**src/rtl/step_ctrl.sv**
```systemverilog
// Single-step / free-run / breakpoint controller producing a processor clock enable.
// Button path: 2-flop sync + DB_CYCLES debounce + 1-cycle step pulse; cpu_en is a same-cycle decode.
module step_ctrl #(
   parameter int DB_CYCLES = 50000,
   parameter int CNT_W     = 16
) (
   input  logic             clk,
   input  logic             reset,
   input  logic             btn0,
   input  logic             run,
   input  logic             bp_en,
   input  logic [31:0]      bp_addr,
   input  logic [31:0]      PC,
   output logic             cpu_en,
   output logic             halted,
   output logic             bp_hit,
   output logic [1:0]       state,
   output logic [CNT_W-1:0] en_cnt
);

   localparam int DBW = $clog2(DB_CYCLES + 1);
   localparam logic [DBW-1:0] DB_LAST = DBW'(DB_CYCLES - 1);

   typedef enum logic [1:0] {
      HALT = 2'd0,
      STEP = 2'd1,
      RUN  = 2'd2,
      BRK  = 2'd3
   } stateT;

   stateT          curState;
   stateT          nextState;
   logic           sync0;
   logic           sync1;
   logic           db;
   logic           stepP;
   logic           firstRun;
   logic           bpMatch;
   logic [DBW-1:0] dbCnt;

   always_ff @(posedge clk or negedge reset) begin
      if (!reset) begin
         sync0 <= 1'b0;
         sync1 <= 1'b0;
      end else begin
         sync0 <= btn0;
         sync1 <= sync0;
      end
   end

   // stepP is raised on the same edge db rises, so it lasts exactly one cycle
   always_ff @(posedge clk or negedge reset) begin
      if (!reset) begin
         db    <= 1'b0;
         dbCnt <= '0;
         stepP <= 1'b0;
      end else begin
         stepP <= 1'b0;
         if (sync1 == db) begin
            dbCnt <= '0;
         end else if (dbCnt == DB_LAST) begin
            db    <= sync1;
            dbCnt <= '0;
            stepP <= sync1;
         end else begin
            dbCnt <= dbCnt + DBW'(1);
         end
      end
   end

   // Masked in the first RUN cycle so resuming at the breakpoint PC moves past it
   assign bpMatch = bp_en && (PC == bp_addr) && !firstRun;

   always_comb begin
      nextState = curState;
      cpu_en    = 1'b0;
      case (curState)
         HALT: begin
            if (run)        nextState = RUN;
            else if (stepP) nextState = STEP;
         end
         STEP: begin
            cpu_en    = 1'b1;
            nextState = HALT;
         end
         RUN: begin
            if (!run)         nextState = HALT;
            else if (bpMatch) nextState = BRK;
            else              cpu_en    = 1'b1;
         end
         BRK: begin
            if (!run)       nextState = HALT;
            else if (stepP) nextState = STEP;
         end
         default: nextState = HALT;
      endcase
   end

   always_ff @(posedge clk or negedge reset) begin
      if (!reset) begin
         curState <= HALT;
         halted   <= 1'b1;
         bp_hit   <= 1'b0;
         firstRun <= 1'b0;
         en_cnt   <= '0;
      end else begin
         curState <= nextState;
         halted   <= (nextState == HALT) || (nextState == BRK);
         bp_hit   <= (nextState == BRK);
         firstRun <= (nextState == RUN) && (curState != RUN);
         if (cpu_en) en_cnt <= en_cnt + CNT_W'(1);
      end
   end

   assign state = curState;

endmodule

```
**config.mk**
```make
export PLATFORM = asap7
export DESIGN_NAME = step_ctrl
export DESIGN_NICKNAME = d
export VERILOG_FILES = /design/src/rtl/step_ctrl.sv
export SDC_FILE = /design/constraint.sdc
export NUM_CORES = 1
export LEC_CHECK = 0
export ABC_AREA = 1
export BUFFER_PORTS_ARGS = -buffer_cell BUFx2_ASAP7_75t_R
export CORE_MARGIN = 0.75
export CORE_UTILIZATION = 40
export CORNER = TC
export CTS_BUF_LIST = BUFx8_ASAP7_75t_R
export DETAILED_ROUTE_END_ITERATION = 8
export PLACE_DENSITY = 0.78
export REMOVE_ABC_BUFFERS = 1
export SLEW_MARGIN = 40
export SYNTH_ARGS = -nofsm -noshare
export SYNTH_HDL_FRONTEND = slang
export SYNTH_SLANG_ARGS = --single-unit
```
**constraint.sdc**
```tcl
# times in ps, capacitances in fF
create_clock -name clk -period 290 [get_ports clk]
set_input_delay 14.5 -clock clk [delete_from_list [all_inputs] [get_ports clk]]
set_output_delay 14.5 -clock clk [all_outputs]
set_load 2 [all_outputs]
```
Yosys cells after proc, flatten, opt, wreduce, memory -nomap -nowiden
Index checks and enable logic that the tools add are counted.
{ "totals": {"register_bits": 41, "inputBits": 69, "output_inout_bits": 21, "elab_cells": 43} }
{ "op_classes": {"add_sub_neg": 2, "n_eq_ne": 9, "mux": 13, "bitwise": 1, "reduce_logical": 8} }
{ "op_table": {"columns": ["op", "n"], "rows": [
  ["$add A16 B1 Y16 const B", 2],
  ["$eq A32 B32 Y1", 1],
  ["$mux W16", 2],
  ["$eq A16 B16 Y1 const B", 1],
  ["$mux W2", 5],
  ["$eq A2 B2 Y1 const B", 4],
  ["$pmux W2 S4", 1],
  ["$logic_not A2 Y1", 2],
  ["$mux W1", 4],
  ["$logic_and A1 B1 Y1", 3],
  ["$eq A2 B1 Y1 const B", 1],
  ["$ne A2 B2 Y1 const B", 1],
  ["$pmux W1 S2", 1],
  ["$reduce_and A2 Y1", 1],
  ["$eq A1 B1 Y1", 1],
  ["$logic_not A1 Y1", 1],
  ["$logic_or A1 B1 Y1", 1],
  ["$not A1 Y1", 1]
]} }

Depth between registers and ports, before layout
Gate-level depths: netlist of the first run.
{ "logic_depth": {"word_depth": 8, "ltp_mapped": 10, "ltp_nobuf": 9} }

Least setup slack after synthesis of the first run
Ideal clock, no wire load.
{ "synth_timing": {"path_type": "register -> register", "start": "register dbCnt[0]", "end": "register dbCnt[10]", "setup_ps": 21.4, "arrival_ps": 266.4, "required_ps": 268.6, "path_slack_ps": 2.2, "path_stages_with_launch": 9, "n_path_buf": 0, "period_less_slack_ps": 287.8, "path_cell_list": "DFFASRHQNx1 -> NOR2x1 -> NAND3x1 -> OR4x1 -> NOR2x1 -> NAND2x1 -> NOR2x1 -> INVx1 -> AND3x1"} }
{ "synth_between": {"elab_chain_cells": 3, "elab_cells_between_ends": 4, "cone_classes": "add/sub (1); eq/ne (1); mux (2)"} }
{ "synth_rtl": {"columns": ["item", "line_no", "rtl"], "rows": [
  ["start: declaration", "39", "logic [DBW-1:0] dbCnt;"],
  ["start signal: assignment", "66", "dbCnt <= dbCnt + DBW'(1);"],
  ["$add A16 B1 Y16 or $eq A16 B16 Y1 (tied branches)", "66, 61", null],
  ["$mux W16 (*)", "61", "end else if (dbCnt == DB_LAST) begin"],
  ["$mux W16 (*)", "59", "if (sync1 == db) begin"]
]} }
Mark *: on every way between the ends. The rest lies on a longest branch, timed or not.
A chain may end at the register's enable or synchronous reset.

Worst setup path in the final report of the first run
{ "layout_timing": {"start": "register dbCnt[1]", "end": "register dbCnt[14]"} }
Same word-level chain as after synthesis.

==> impl_results.md, run 1 <==
* Status: finished, final reports clean
* ANT nets after route at 0
* Register area at 15.5 um^2
* Critical Path AT at 310 ps
* Die ar. at 152 um^2
* M4 Routed Length at 93 um
* GPL Wtd Cong at 0.566
* DIE HEIGHT at 12.3 um
* VDD IR max at 0.00247 V
* Crit. End Element: register
* Skew final at 3.38 ps
* Ports at 90
* Multi-input combinational cell area at 28.8 um^2
* CTS buffer count at 5
* Leakage at 0.0456 uW
* YS warnings at 1
* Gate power share at 39.2%
* Critical path required time at 320 ps
* Core area at 114 um^2
* Slew Viols, Final at 0
* Port bufs at 89
* Critical path class: reg -> reg
* DP HPWL at 677 um
* Hold Worst Slack at 1.25 ps
* Placed cell count at 553
* Mapped Cells at 338
* GR Overflow Total at 0
* RSZ-0062 raised after global routing: false
* P&R area growth vs syn at 28.7%
* Total power at 425 uW
* Crit-path slowest cell: DFFASRHQNx1
* Cell repeated most along the worst path: NOR2x1
* Count of cell types in the netlist at 28
* Final hold vios at 0
* Critical Path, Cell by Cell: NOR2x1 -> NAND3x1 -> NOR2x1 -> NAND2x1 -> NOR2x1 -> NAND2x1 -> NOR3x1 -> XOR2x2 -> NOR2x1
* Rel. slew slack at 70.0%
* Post-synth top area cell: DFFASRHQNx1
* Fillcell total at 547
* Ys async rst share at 100%
* Diodes inserted at 0
* Total of max-cap violations at 0
* WL/cell at 1.49 um
* # H-tree levels at 2
* Routed vias at 3237
* Row count at 39
* Largest net degree at the start of global routing at 22
* CTS tree: done
* Area contributors post-synth: DFFASRHQNx1 33%, XOR2x2 14%, NAND2x1 11%, XNOR2x2 6.8%, NOR2x1 6.1%
* Vias in the first global route at 3238
* Net Sw Frac at 34.4%
* Sink Count at 41
* Fmax at 3.58 GHz
* Total GRT Usage at 6.99%
* M3 wire len at 428 um
* Avg Cell Area, Syn at 0.139 um^2
* Detailed Route Iter0 Violations at 30
* Initial Utilization at 41.3%
* CP Launch Type: register
* Crit share post-route at 96.3%
* Synthesis-stage register bit count at 41
* Non-filler cells, final at 573
* First drt pass iteration count at 2
* P_int at 278 uW
* Via density at 5.65
* Slew @ Worst Pin at 95.9 ps
* Layout cell share with drive strength beyond 1 at 45.3%
* Final min period at 279 ps
* DRC viols at 0
* Sequential share of power at 30.3%
* Util after Layout at 53.2%
* Final setup fails at 0
* Fin nets at 564
* Clock share of power at 30.5%
* Power per cell area at 7020 mW/mm^2
* Worst-path clk slew at 17 ps
* Skew-Pair Late Insertion Delay at 49 ps
* Die W at 12.3 um
* Hold WC Path Type: in -> reg
* Clock Tree Root: BUFx8
* M2 WL at 304 um
* Max FO, Critical Path at 3
* Top FF cell, synth: DFFASRHQNx1
* CP peak stage delay at 65 ps
* Final wirelength at 854 um
* Switch Pwr at 146 uW
* Share of the synthesized area in the top cell type at 33.1%
* Mapped cell area at 47.0 um^2
* Sequential cell area fraction in the yosys report at 33.1%
* Deepest clock path buffer count at 2
* First-pass GRT wire length at 1.39 mm
logic make-up (layout without fill, tap and decap cells):
| family | after synthesis | in the layout | share of synthesized area, % |
|---|---|---|---|
| compound gates | 15 | 15 | 3.60 |
| xor+xnor | 65 | 65 | 22.3 |
| buf+inv | 54 | 171 | 5.80 |
| flops | 41 | 41 | 33.1 |
| other cells | 1 | 41 | 0.0931 |
| simple gates | 162 | 162 | 35.1 |
timing repair:
item / 4_1_cts / 5_1_grt
setup endpoints to repair: 1 / 4
pin swaps: 0 / 2
setup buffers: 2 / 3
gates resized for setup: 1 / 1
hold buffers: 7 / 1
cloned: 0 / 0
endpoints found under the hold margin: 24 / 1
synth_stat cells, types with 4 or more instances:
master,number
NAND3x1,8
INVx2,5
AND2x2,10
INVx1,46
XOR2x2,41
NAND2x2,19
XNOR2x1,4
OAI21x1,5
DFFASRHQNx1,41
AOI21x1,6
NAND2x1,57
AND3x1,21
NOR2x1,33
XNOR2x2,20
NOR3x1,4
power by group through the flow:
stage / combinational [uW] / clock (uW) / sequential [uW]
detailed placement: 163 / 0 / 132
CTS: 167 / 131 / 129
global placement: 160 / 0 / 131
global route: 175 / 136 / 129
finish: 166 / 129 / 129
floorplan: 111 / 0 / 132
cell usage in the layout (no fill, tap or decap), drive strengths merged, types with 4 or more instances in the layout:
cell and n:
XOR2 41, OAI21 5, XNOR2 24, NOR2 36, AND2 12, BUF 119, DFFASRHQN 41, NAND2 76
AND3 21, INV 52, AOI21 6, NAND3 8, TIEHI 41, NOR3 4
final cells by class:
class / count / share of cell area (%)
flip-flops and latches: 41 / 25.7
tie cells: 41 / 2.96
well taps: 78 / 3.76
clock buffers: 6 / 1.73
multi-input cells: 242 / 47.5
clock inverters: 1 / 0.145
repair buffers: 113 / 14.4
inverters: 51 / 3.81
critical path, delay by kind of cell, from the launching register on:
family / cells / cell delay, ps
AND/OR/NAND/NOR: 8 / 163
flip-flops: 1 / 65
XOR/XNOR: 1 / 32
worst paths after layout:
path	startpoint	end	slack, ps	cells past startpoint
worst max-delay path	dbCnt[1]	dbCnt[14]	11	9
min in group asynchronous	reset	bp_hit	7	4
worst min-delay path	run	firstRun	1	3
worst min register to register	sync0	sync1	43	1
max in group asynchronous	reset	en_cnt[9]	210	5
worst max register to register	dbCnt[1]	dbCnt[14]	11	9
routing by layer:
layer / track usage (%) / part of all wire [%] / up-vias
M7: 0 / 0 / -
M3: 14.8 / 50 / 169
M5: 2.25 / 3.2 / 0
M2: 15.0 / 36 / 1751
M1: - / - / 1281
M4: 1.98 / 11 / 36
M6: 0 / 0 / 0
sequential cells by signal, indices dropped and copies added (netlist names):
name,cells
bp_hit,1
dbCnt,16
stepP,1
sync1,1
en_cnt,16
halted,1
state,2
sync0,1
firstRun,1
db,1
metrics by stage:
stage / TNS [ps] / instance area, um^2 / setup slack (ps)
3_3_place_gp: 0 / 58.2 / 13.7
2_1_floorplan: -652 / 48.3 / -43.3
5_1_grt: 0 / 60.5 / 0.532
3_5_place_dp: 0 / 58.2 / 5.66
6_report: 0 / 60.5 / 10.8
4_1_cts: 0 / 60.1 / 4.67
No activity file was read; power rests on OpenSTA's default activity.
==> run 2: changes to the inputs <==
--- a/config.mk
+++ b/config.mk
@@ -8,11 +8,11 @@
 export ABC_AREA = 1
 export BUFFER_PORTS_ARGS = -buffer_cell BUFx2_ASAP7_75t_R
 export CORE_MARGIN = 0.75
-export CORE_UTILIZATION = 40
+export CORE_UTILIZATION = 30
 export CORNER = TC
 export CTS_BUF_LIST = BUFx8_ASAP7_75t_R
 export DETAILED_ROUTE_END_ITERATION = 8
-export PLACE_DENSITY = 0.78
+export PLACE_DENSITY = 0.65
 export REMOVE_ABC_BUFFERS = 1
 export SLEW_MARGIN = 40
 export SYNTH_ARGS = -nofsm -noshare
==> run 2 against run 1 <==
Clock-buffer cell count down 1. Sequential share of layout area shrank 0.13 points. Fmax is 0.84% lower. Register-to-register slack worse by 2 ps. Power is 1.1% lower. Design area increased by 0.51%. First-iteration DRC count grew 63%. Critical path type unchanged. Largest cell class unchanged. Largest power group unchanged.
==> impl_results.md, run 2 (synthesized netlist as in run 1, its figures left out) <==
* Status: finished, final reports clean
* Critical path required time at 320 ps
* Hold WC Path Type: in -> async
* Total GRT Usage at 5.41%
* Net Sw Frac at 35.5%
* Max FO, Critical Path at 3
* Util after Layout at 39.3%
* Vias in the first global route at 3190
* CP peak stage delay at 62 ps
* Commonest non-fill, non-tap cell in the layout: BUFx2
* First-pass GRT wire length at 1.41 mm
* ANT nets after route at 0
* Critical path class: reg -> reg
* Total of max-cap violations at 0
* CTS tree: done
* Crit share post-route at 97.1%
* RSZ-0062 raised after global routing: true
* Die ar. at 196 um^2
* FF-to-FF setup slack at 8 ps
* R2R Path Start: dbCnt[1]
* Final hold vios at 0
* Worst Setup SP: dbCnt[1]
* Crit-path slowest cell: DFFASRHQNx1
* # H-tree levels at 2
* Deepest clock path buffer count at 2
* Reg2Reg Capture Point: dbCnt[14]
* Fillcell total at 754
* Commonest non-fill, non-tap cells in the layout: 93 x BUFx2, 57 x NAND2x1, 47 x INVx1
* Layout cell share with drive strength beyond 1 at 44.7%
* Reg2reg path depth at 9
* Skew final at 2.67 ps
* Final min period at 282 ps
* Cell repeated most along the worst path: NOR2x1
* Rel. slew slack at 58.8%
* P&R area growth vs syn at 29.4%
* Sink Count at 41
* Skew-Pair Late Insertion Delay at 49 ps
* Worst setup margin at 8.43 ps
* WL/cell at 1.44 um
* Final wirelength at 843 um
* Die W at 14.0 um
* GPL Wtd Cong at 0.550
* Worst-path clk slew at 18 ps
* Gate power share at 40.1%
* Critical Path, Cell by Cell: NOR2x1 -> NAND3x1 -> NOR2x1 -> NAND2x1 -> NOR2x1 -> NAND2x1 -> NOR3x1 -> XOR2x2 -> NOR2x1
* Initial Utilization at 30.3%
* Crit. End Element: register
* Clock share of power at 29.6%
* Final setup fails at 0
* DP HPWL at 680 um
* Clock Tree Root: BUFx8
* Diodes inserted at 0
* Detailed Route Iter0 Violations at 49
* Switch Pwr at 149 uW
* Port bufs at 89
* Row count at 46
* Slew @ Worst Pin at 132 ps
* Routed vias at 3132
* Sequential share of power at 30.4%
* P_int at 271 uW
* DIE HEIGHT at 14.0 um
* First drt pass iteration count at 6
* Leakage at 0.0457 uW
* Core area at 155 um^2
* Fin nets at 562
* Via density at 5.34
* VDD IR max at 0.00313 V
* Power per cell area at 6910 mW/mm^2
* CP Launch Type: register
* Ports at 90
* Largest net degree at the start of global routing at 30
* DRC viols at 0
* Place WS at 7.45 ps
* Critical Path AT at 312 ps
* Slew Viols, Final at 0
* Setup_tns at 0 ps
* CTS buffer count at 5
* GR Overflow Total at 0
* Fmax at 3.55 GHz
## run 2: per-layer routing
| metal | track usage, % | vias up | wire, um |
|---|---|---|---|
| M7 | 0 | - | 0 |
| M6 | 0 | 0 | 0 |
| M2 | 12.6 | 1695 | 344 |
| M4 | 1.45 | 24 | 82 |
| M3 | 10.7 | 132 | 392 |
| M1 | - | 1281 | - |
| M5 | 1.64 | 0 | 23 |
## run 2: through the flow
stage | std cells | hold slack, ps | total power [uW] | cell area (um^2)
floorplan | 375 | -12.2 | 244 | 48.3
global placement | 568 | 20.3 | 294 | 58.7
detailed placement | 568 | 20.2 | 296 | 58.7
CTS | 582 | 0.137 | 422 | 60.3
global route | 586 | 0.286 | 436 | 60.8
finish | 586 | 0.848 | 420 | 60.8
## run 2: worst max path at each step
stage                            end  slack (ps)  depth (start not counted)
after floorplan           en_cnt[15]         -43                          9
after global placement     dbCnt[14]          12                          9
after detailed placement   dbCnt[14]           7                          9
after CTS                  en_cnt[0]           6                         10
after global routing       dbCnt[14]          -4                          9
final                      dbCnt[14]           8                          9
## run 2: critical path, delay by kind of cell (launching register included)
| family | cells | cell delay, ps |
|---|---|---|
| flip-flops | 1 | 62 |
| XOR/XNOR | 1 | 32 |
| AND/OR/NAND/NOR | 8 | 169 |
## run 2: cell type report
class / instances / area (um^2) / area share [%]
Multi-Input combinational cell: 242 / 28.7 / 47.2
Sequential cell: 41 / 15.5 / 25.6
Timing Repair Buffer: 111 / 8.70 / 14.3
Tap cell: 92 / 2.68 / 4.41
Inverter: 51 / 2.30 / 3.79
Tie cell: 41 / 1.79 / 2.95
Clock buffer: 5 / 0.875 / 1.44
Clock inverter: 3 / 0.219 / 0.360
## run 2: repair_timing
item	4_1_cts	5_1_grt
pin swaps	0	5
endpoints found under the setup margin	1	9
setup buffers	2	4
hold buffers	4	0
endpoints found under the hold margin	29	0
gates resized for setup	0	2
## run 2: power by group through the flow
stage	clock, uW	combinational, uW	sequential [uW]
finish	124	168	128
global route	131	177	128
CTS	126	168	128
detailed placement	0	166	131
global placement	0	164	130
floorplan	0	111	132
==> run 3: changes to the inputs <==
==> constraint.sdc (replaced) <==
# times in ps, capacitances in fF
create_clock -name clk -period 250 [get_ports clk]
set_input_delay 12.5 -clock clk [delete_from_list [all_inputs] [get_ports clk]]
set_output_delay 12.5 -clock clk [all_outputs]
set_load 2 [all_outputs]
==> run 3 against run 2 <==
The flow now finishes with violations (negative setup slack). Core utilization up 4.0 points. Die area unchanged. Clock-buffer cell count unchanged. Non-clock buffer count up 64. Critical path type is now reg -> out. Combinational power up 38%. Worst setup slack worse by 27 ps. Critical endpoint is now cpu_en. Global-route usage up 0.59 points. Design area up 10%. Power up 25%. Final cell count up 11%.
==> impl_results.md, run 3 (synthesized netlist as in run 1, its figures left out) <==
* Status: finished with violations
* Violated checks: negative setup slack
* Rel. slew slack at 77.6%
* P&R area growth vs syn at 42.7%
* Diodes inserted at 0
* Fin nets at 626
* Layout cell share with drive strength beyond 1 at 52.9%
* Via density at 5.31
* Register area at 15.5 um^2
* Worst path depth at 9
* Fillcell total at 741
* GPL Wtd Cong at 0.553
* GR Layer Usage M2 at 13.4%
* Final wirelength at 930 um
* WL/cell at 1.43 um
* Commonest non-fill, non-tap cell in the layout: BUFx2
* First drt pass iteration count at 3
* Final setup fails at 24
* Critical Path AT at 256 ps
* Die W at 14.0 um
* Util after Layout at 43.3%
* CTS tree: done
* Skew-Pair Late Insertion Delay at 48 ps
* Detailed Route Iter0 Violations at 31
* Initial Utilization at 30.3%
* Crit-path slowest cell: DFFASRHQNx1
* Deepest clock path buffer count at 2
* WP buf/inv at 3
* Largest net degree at the start of global routing at 16
* Critical path required time at 238 ps
* Routed vias at 3449
* Most Crowded Layer GR: M2
* Critical path's top delay family: simple AND/OR/NAND/NOR gates
* VDD IR max at 0.00310 V
* Hold WC Path Type: in -> async
* Total of max-cap violations at 0
* Power per cell area at 7820 mW/mm^2
* Critical Path, Cell by Cell: AND2x2 -> AND3x1 -> NAND2x1 -> INVx2 -> NAND2x2 -> OAI21x1 -> OAI21x1 -> BUFx6f -> BUFx6f
* First-pass GRT wire length at 1.56 mm
* DRC viols at 0
* Slew @ Worst Pin at 71.7 ps
* GR Overflow Total at 0
* Die ar. at 196 um^2
* RSZ-0062 raised after global routing: true
* Fmax at 3.73 GHz
* Crit. End Element: primary output
* Ports at 90
* Reg2reg path depth at 10
* DIE HEIGHT at 14.0 um
* Final hold vios at 0
* Clock Tree Root: BUFx8
* M3 global-route usage at 12.5%
* Total power at 524 uW
* Critical path class: reg -> out
* Port bufs at 89
* Worst-path clk slew at 17 ps
* CP peak stage delay at 54 ps
* M4 usage at 1.82%
* Worst setup margin at -18.1 ps
* ANT nets after route at 0
* CTS buffer count at 5
* Core area at 155 um^2
* Row count at 46
* CP Launch Type: register
* DP HPWL at 750 um
* Crit share post-route at 107%
* Slew Viols, Final at 0
* Skew final at 2.69 ps
* # H-tree levels at 2
* FF-to-FF setup slack at -18 ps
* Max FO, Critical Path at 2
* Sink Count at 41
* Total GRT Usage at 6.01%
* Multi-input combinational cell area at 29.2 um^2
* Vias in the first global route at 3438
* Leakage at 0.0556 uW
* Commonest non-fill, non-tap cells in the layout: 97 x BUFx2, 71 x BUFx3, 53 x NAND2x1
* Final min period at 268 ps
-- run 3: cell types whose count changed in the layout (fill, tap and decap cells not counted), sizes merged --
cell,before,now
BUF,116,180
-- run 3: cell type report --
cell class	instances	share of cell area, %
Clock buffer	5	1.30
Tie cell	41	2.67
Sequential cell	41	23.2
Tap cell	92	4.00
Clock inverter	3	0.326
Timing Repair Buffer	175	21.5
Inverter	51	3.48
Multi-Input combinational cell	242	43.6
-- run 3: what timing repair did --
item	in CTS	in global routing
endpoints found under the setup margin	27	29
hold buffers	9	0
cloned	0	0
endpoints found under the hold margin	18	0
gates resized for setup	12	6
pin swaps	19	9
setup buffers	7	1
-- run 3: per-layer routing --
layer  share of wire (%)  routed length (um)
M7                     0                   0
M6                     0                   0
M3                    48                 448
M4                    11                 102
M5                   2.2                  20
M2                    38                 358
-- run 3: final timing paths --
check | to | from
max | cpu_en | firstRun
min | halted | reset
max reg2reg | en_cnt[0] | firstRun
min reg2reg | sync1 | sync0
max in group asynchronous | firstRun | reset
min in group clk | sync0 | btn0
-- run 3: worst register-to-register path, stage by stage (launching register included) --
cell,delay (ps)
DFFASRHQNx1,54
AND2x2,20
AND3x1,25
NAND2x1,14
INVx2,12
NAND2x2,8
OAI21x1,16
OAI21x1,18
BUFx3,27
BUFx12f,22
XOR2x2,36
-- run 3: per-stage QoR --
step | instance area (um^2) | hold slack (ps) | setup slack (ps) | TNS, ps | cells
2_1_floorplan | 48.3 | -14.2 | -83.3 | -1495 | 375
4_1_cts | 66.6 | 3.38 | -20.0 | -254 | 649
6_report | 67.1 | 5.11 | -18.1 | -233 | 650
3_3_place_gp | 63.7 | 18.1 | -10.9 | -104 | 625
3_5_place_dp | 63.7 | 18.1 | -14.7 | -171 | 625
5_1_grt | 67.1 | 3.81 | -29.4 | -495 | 650
-- run 3: power by group --
group / switching (uW) / internal (uW)
clock: 71.3 / 72.9
sequential: 8.32 / 139
combinational: 104 / 128
